--- src/rtl/spi_sprite_sequencer.sv ---
// Turns the parsed SPI byte stream into sprite RAM writes (SAVE_SPRITE) and
// queued draw requests (DRAW_SPRITE) for the renderer.
module spi_sprite_sequencer #(
    parameter int unsigned NUM_SPRITES    = 16,
    parameter int unsigned PIX_PER_SPRITE = 512,
    parameter int unsigned FIFO_DEPTH     = 4,
    parameter logic [7:0]  CMD_SAVE       = 8'h01,
    parameter logic [7:0]  CMD_DRAW       = 8'h02,
    localparam int unsigned SID_W = $clog2(NUM_SPRITES),
    localparam int unsigned PIX_W = $clog2(PIX_PER_SPRITE)
) (
    input  logic                   clock,
    input  logic                   reset,
    input  logic                   abort,
    input  logic                   rx_valid,
    input  logic [7:0]             rx_command,
    input  logic [7:0]             rx_data,
    input  logic [15:0]            rx_index,
    output logic                   spr_we,
    output logic [SID_W+PIX_W-1:0] spr_addr,
    output logic [7:0]             spr_wdata,
    output logic                   draw_valid,
    input  logic                   draw_ready,
    output logic [SID_W-1:0]       draw_sprite,
    output logic [15:0]            draw_x,
    output logic [15:0]            draw_y,
    output logic [7:0]             draw_flags,
    output logic                   err_bad_id,
    output logic                   err_proto,
    output logic                   err_overflow,
    input  logic                   clr_err
);

    localparam int unsigned AW    = $clog2(FIFO_DEPTH);
    localparam int unsigned CNT_W = AW + 1;
    localparam logic [15:0] LAST_PIX_IDX = 16'(PIX_PER_SPRITE + 1);

    typedef enum logic [1:0] {S_IDLE, S_SAVE_ID, S_SAVE_PIX, S_DRAW} state_t;

    typedef struct packed {
        logic [SID_W-1:0] sid;
        logic [15:0]      x;
        logic [15:0]      y;
        logic [7:0]       flags;
    } req_t;

    state_t                   state_q, state_d;
    logic [15:0]              exp_q, exp_d;
    logic [SID_W-1:0]         sid_q, sid_d;
    logic                     bad_q, bad_d;
    logic [15:0]              dx_q, dx_d, dy_q, dy_d;
    logic                     spr_we_q, spr_we_d;
    logic [SID_W+PIX_W-1:0]   spr_addr_q, spr_addr_d;
    logic [7:0]               spr_wdata_q, spr_wdata_d;
    logic                     push_q, push_d;
    req_t                     ent_q, ent_d;
    logic                     err_bad_q, err_proto_q, err_ovf_q;
    logic                     set_bad, set_proto, set_ovf;
    logic                     id_oob;
    logic [PIX_W-1:0]         pix_off;

    req_t                     mem [FIFO_DEPTH];
    logic [AW-1:0]            rd_q, wr_q;
    logic [CNT_W-1:0]         cnt_q, cnt_d;
    logic                     full, pop, push_ok;
    req_t                     head;

    assign id_oob  = {1'b0, rx_data} >= 9'(NUM_SPRITES);
    assign pix_off = PIX_W'(rx_index - 16'd2);

    always_comb begin
        state_d     = state_q;
        exp_d       = exp_q;
        sid_d       = sid_q;
        bad_d       = bad_q;
        dx_d        = dx_q;
        dy_d        = dy_q;
        spr_we_d    = 1'b0;
        spr_addr_d  = spr_addr_q;
        spr_wdata_d = spr_wdata_q;
        push_d      = 1'b0;
        ent_d       = ent_q;
        set_bad     = 1'b0;
        set_proto   = 1'b0;
        if (abort) begin
            state_d = S_IDLE;
        end else if (rx_valid) begin
            if (rx_index == 16'd0) begin
                exp_d = 16'd1;
                if (rx_command == CMD_SAVE)      state_d = S_SAVE_ID;
                else if (rx_command == CMD_DRAW) state_d = S_DRAW;
                else                             state_d = S_IDLE;
            end else if (state_q == S_IDLE || rx_index != exp_q) begin
                set_proto = 1'b1;
                state_d   = S_IDLE;
            end else begin
                exp_d = exp_q + 16'd1;
                case (state_q)
                    S_SAVE_ID: begin
                        sid_d   = rx_data[SID_W-1:0];
                        bad_d   = id_oob;
                        set_bad = id_oob;
                        state_d = S_SAVE_PIX;
                    end
                    S_SAVE_PIX: begin
                        // Out-of-range sprite ids still consume their pixels, silently.
                        if (!bad_q) begin
                            spr_we_d    = 1'b1;
                            spr_addr_d  = {sid_q, pix_off};
                            spr_wdata_d = rx_data;
                        end
                        if (rx_index == LAST_PIX_IDX) state_d = S_IDLE;
                    end
                    S_DRAW: begin
                        case (rx_index)
                            16'd1: begin
                                sid_d = rx_data[SID_W-1:0];
                                bad_d = id_oob;
                            end
                            16'd2: dx_d[15:8] = rx_data;
                            16'd3: dx_d[7:0]  = rx_data;
                            16'd4: dy_d[15:8] = rx_data;
                            16'd5: dy_d[7:0]  = rx_data;
                            16'd6: begin
                                if (bad_q) begin
                                    set_bad = 1'b1;
                                end else begin
                                    push_d = 1'b1;
                                    ent_d  = '{sid: sid_q, x: dx_q, y: dy_q, flags: rx_data};
                                end
                                state_d = S_IDLE;
                            end
                            default: state_d = S_IDLE;
                        endcase
                    end
                    default: state_d = S_IDLE;
                endcase
            end
        end
    end

    always_ff @(posedge clock) begin
        if (reset) begin
            state_q     <= S_IDLE;
            exp_q       <= '0;
            sid_q       <= '0;
            bad_q       <= 1'b0;
            dx_q        <= '0;
            dy_q        <= '0;
            spr_we_q    <= 1'b0;
            spr_addr_q  <= '0;
            spr_wdata_q <= '0;
            push_q      <= 1'b0;
            ent_q       <= '0;
            err_bad_q   <= 1'b0;
            err_proto_q <= 1'b0;
            err_ovf_q   <= 1'b0;
        end else begin
            state_q     <= state_d;
            exp_q       <= exp_d;
            sid_q       <= sid_d;
            bad_q       <= bad_d;
            dx_q        <= dx_d;
            dy_q        <= dy_d;
            spr_we_q    <= spr_we_d;
            spr_addr_q  <= spr_addr_d;
            spr_wdata_q <= spr_wdata_d;
            push_q      <= push_d;
            ent_q       <= ent_d;
            err_bad_q   <= (err_bad_q   & ~clr_err) | set_bad;
            err_proto_q <= (err_proto_q & ~clr_err) | set_proto;
            err_ovf_q   <= (err_ovf_q   & ~clr_err) | set_ovf;
        end
    end

    // Draw FIFO: a pop in the same cycle frees the slot for a push into a full queue.
    assign full    = cnt_q == CNT_W'(FIFO_DEPTH);
    assign pop     = (cnt_q != '0) && draw_ready;
    assign push_ok = push_q && (!full || pop);
    assign set_ovf = push_q && full && !pop;

    always_comb begin
        cnt_d = cnt_q;
        if (push_ok && !pop)      cnt_d = cnt_q + CNT_W'(1);
        else if (!push_ok && pop) cnt_d = cnt_q - CNT_W'(1);
    end

    always_ff @(posedge clock) begin
        if (reset) begin
            rd_q  <= '0;
            wr_q  <= '0;
            cnt_q <= '0;
        end else begin
            cnt_q <= cnt_d;
            if (push_ok) wr_q <= wr_q + AW'(1);
            if (pop)     rd_q <= rd_q + AW'(1);
        end
    end

    always_ff @(posedge clock) begin
        if (!reset && push_ok) mem[wr_q] <= ent_q;
    end

    assign head        = mem[rd_q];
    assign draw_valid  = cnt_q != '0;
    assign draw_sprite = draw_valid ? head.sid   : '0;
    assign draw_x      = draw_valid ? head.x     : '0;
    assign draw_y      = draw_valid ? head.y     : '0;
    assign draw_flags  = draw_valid ? head.flags : '0;

    assign spr_we       = spr_we_q;
    assign spr_addr     = spr_addr_q;
    assign spr_wdata    = spr_wdata_q;
    assign err_bad_id   = err_bad_q;
    assign err_proto    = err_proto_q;
    assign err_overflow = err_ovf_q;

endmodule

--- config.mk ---
export PLATFORM = ihp-sg13g2
export DESIGN_NAME = spi_sprite_sequencer
export DESIGN_NICKNAME = d
export VERILOG_FILES = /design/src/rtl/spi_sprite_sequencer.sv
export SDC_FILE = /design/constraint.sdc
export NUM_CORES = 1
export LEC_CHECK = 0
export ABC_CLOCK_PERIOD_IN_PS = 2500
export BUFFER_PORTS_ARGS = -buffer_cell sg13g2_buf_4
export CAP_MARGIN = 10
export CORE_ASPECT_RATIO = 1.5
export CORE_MARGIN = 24
export CORE_UTILIZATION = 45
export DETAILED_ROUTE_END_ITERATION = 10
export GPL_ROUTABILITY_DRIVEN = 0
export PLACE_DENSITY = 0.71
export SYNTH_ARGS = -nofsm -noshare
export SYNTH_HDL_FRONTEND = slang
export SYNTH_SLANG_ARGS = --single-unit
export TNS_END_PERCENT = 10
--- constraint.sdc ---
create_clock -name clock -period 2.5 [get_ports clock]
set_input_delay 0.25 -clock clock [delete_from_list [all_inputs] [get_ports clock]]
set_output_delay 0.25 -clock clock [all_outputs]
set_load 0.005 [all_outputs]
==> flow_metrics.tcl <==
set metrics [dict create \
    cts-root-buf "buf_16" \
    fanout_violations 0 \
    dr.pass1.iters 5 \
    r2r_end "spr_addr[10]" \
    total_count_of_max_transition_violations_in_the_final_report 0 \
    rr_startpoint "exp_q[2]" \
    power_per_cell_area_nw_per_um2 344 \
    worstSkewPairLatency_ns 0.27 \
    cts.hold.buffers_added 0 \
    cts.reportedPaths.clkPinSlew_ns 0.02 \
    cts.htree.levels 3 \
    timing_worst_slew_pin_value_ns 0.497 \
    yosys-top-cells-area "dfrbpq_1 (57%), mux2_1 (13%), mux4_1 (6.3%)" \
    wl_metal4_mm 1.34 \
    setup_viol 0 \
    antenna_violations_before_repair 0 \
    clock_sink_count 310 \
    floorplan.die.width_um 247 \
    io_pins 108 \
    syn_area_um2 26800 \
    cts_tree "done" \
    drt.antenna.violating_nets 0 \
    dr_total_vias 9895 \
    pin_count_of_the_biggest_net_entering_global_routing 9 \
    run_status "complete, no violations" \
    synth.largest_area_cell "dfrbpq_1" \
    drt-total-wl_mm 48.0 \
    layout_worst_path_cycle_share_pct 78.6 \
    cp-end-kind "register" \
    ys_seq_elements 310 \
    route.detailed.vias_per_inst 5.80 \
    avgSynthCellArea_um2 21.5 \
    num-nets-final 1743 \
    prevailing_post_synth_register_cell "dfrbpq_1" \
    grt_pass1_wl_mm 74.5 \
    remaining_drc_errors 0 \
    detail_route.wirelength.metal2_mm 26.7 \
    critical_path_required_ns 2.64 \
    antennaDiodeCount 0 \
    cellLeakagePower_nw 1840 \
    synth_top_area_share_pct 56.6 \
    grt_usage_pct 7.38 \
    hold_slack_ns 0.198 \
    worstSetupPathType "register to register" \
    ctsResizeCount 0 \
    core_area_um2 58700 \
    netlist_instances 1245 \
    finClkSkew_ns 0.00727 \
    peak_ir_drop_on_the_vdd_network_mv 7.63 \
    post_drt_wl_per_cell_um 28.2 \
    first_global_vias 10600 \
    critical_path_arrival_ns 2.10 \
    report.final.hold_viol_count 0 \
    fp-row-count 78 \
    area_growth_pct 21.6 \
    drtIter0Drc 544 \
    nFillCells 3041 \
    stdcell_area_um2 32600 \
    grt_overflow_total 0 \
    totalPowerFinal_mw 11.2 \
    start_kind "register" \
    ys.warnings.count 1 \
    final_util_pct 55.5 \
    buffer_ports.inserted 107 \
    layout-drive-gt1-share_pct 11.1 \
    yosysSeqAreaShare_pct 56.6 \
    slew-limit-headroom_pct 80.2 \
    sum_of_metal3_wire_segment_lengths_after_detailed_routing_mm 19.9 \
    tapCellCount 0 \
    grt_setup_unrepaired "no" \
    clockBufferDepth 3 \
    cp-endpoint "spr_addr[10]" \
    critical_path_peak_fanout 8 \
    synth.lib_cells_used.distinct 36 \
    fin_tns_setup_ns 0 \
    maxCapViolCount 0 \
    fin_crit_ns 1.97 \
    length_in_cells_of_the_worst_reg_to_reg_path 8 \
    placed_area_um2 30400 \
    post-cts-setup-buffers 0 \
    timing.hold.worst.class "primary input to register" \
    hpwl_mm 37.1 \
    cts-buffers-inserted 48 \
    die_area_um2 85800 \
    reg2reg_slack_ns 0.53 \
    initial_core_util_pct 45.7 \
    setup.worst_path.start "exp_q[2]" \
    floorplan.die.height_um 347 \
    timing.fmax_mhz 509 \
]
-- placed cells by master (no fill, tap or decap), types with 14 or more instances in the layout --
cell | Yosys | layout
and2_1 | 50 | 50
inv_1 | 15 | 15
nor3_1 | 24 | 24
o21ai_1 | 22 | 22
nand2b_1 | 28 | 28
buf_4 | 14 | 107
buf_16 | 0 | 49
mux2_1 | 199 | 199
a21oi_1 | 85 | 85
buf_1 | 54 | 98
nand4_1 | 14 | 14
nand2_1 | 155 | 155
nand3_1 | 17 | 17
nor2b_1 | 34 | 34
dfrbpq_1 | 310 | 310
tiehi | 1 | 310
nor2_1 | 37 | 37
mux4_1 | 44 | 44
xor2_1 | 17 | 17
-- worst min-delay path by stage --
stage                       from           end  slack (ns)  depth (start not counted)
floorplan                dx_q[0]     ent_q[24]        0.28                          2
CTS                     rx_valid    state_q[1]        0.16                          3
global placement    spr_addr[12]  spr_addr[12]        0.29                          2
finish                  rx_valid    state_q[1]        0.20                          3
detailed placement       dy_q[9]     ent_q[17]        0.29                          2
global route            rx_valid    state_q[1]        0.15                          3
-- power by group --
part	switching [mW]	internal [mW]	total (mW)
logic	0.130	0.0557	0.186
registers	0.00764	6.73	6.74
clock network	1.44	2.85	4.29
total	1.57	9.64	11.2
-- worst max-delay path: stages, from the launching register on --
cell	delay, ns
dfrbpq_1	0.25
xnor2_1	0.13
nand4_1	0.29
nor2_1	0.34
nand4_1	0.39
buf_1	0.17
buf_1	0.15
nand2_1	0.06
a21oi_1	0.06
-- cells in the mapped netlist (22+ instances only) --
cell type / number
mux4_1: 44
nor3_1: 24
nand2b_1: 28
buf_2: 41
a21oi_1: 85
mux2_1: 199
dfrbpq_1: 310
o21ai_1: 22
nor2b_1: 34
nor2_1: 37
and2_1: 50
nand2_1: 155
buf_1: 54
-- kinds of logic (layout without fill, tap and decap cells) --
logic type	count (synthesis)	in the layout	share of synthesized area [%]
simple gates	407	407	13.3
buf+inv	128	279	4.23
flops	310	310	56.6
compound gates	128	128	4.63
xor+xnor	28	28	1.52
mux	243	243	19.7
other cells	1	310	0.0271
-- layout make-up --
type	instances	area (um^2)	area share, %
flip-flops and latches	310	15200	46.6
multi-input cells	806	10500	32.2
repair buffers	214	2360	7.24
tie cells	310	2250	6.90
clock buffers	49	2220	6.82
inverters	15	81.6	0.250
clock inverters	1	7.26	0.0223
-- state kept, by name, summed over array words and instances (netlist names), 2 cells and up, named ones only --
| name | cells |
|---|---|
| mem | 176 |
| ent_q | 44 |
| dx_q | 16 |
| dy_q | 16 |
| exp_q | 16 |
| spr_addr | 13 |
| spr_wdata | 8 |
| sid_q | 4 |
| cnt_q | 3 |
| rd_q | 2 |
| state_q | 2 |
| wr_q | 2 |
-- through the flow --
stage,setup WS [ns],instances
after global placement,0.565,1655
after floorplan,1.01,1554
after detailed placement,0.541,1655
after global routing,0.352,1705
final,0.535,1705
after CTS,0.531,1705
-- routing by layer --
| layer | vias up | GRT usage, % | share of wire [%] |
|---|---|---|---|
| Metal5 | - | 0 | 0.017 |
| Metal4 | 4 | 0.129 | 2.8 |
| Metal3 | 174 | 11.1 | 42 |
| Metal2 | 4501 | 19.2 | 56 |
| Metal1 | 5216 | - | - |
No activity file was read; power rests on OpenSTA's default activity.
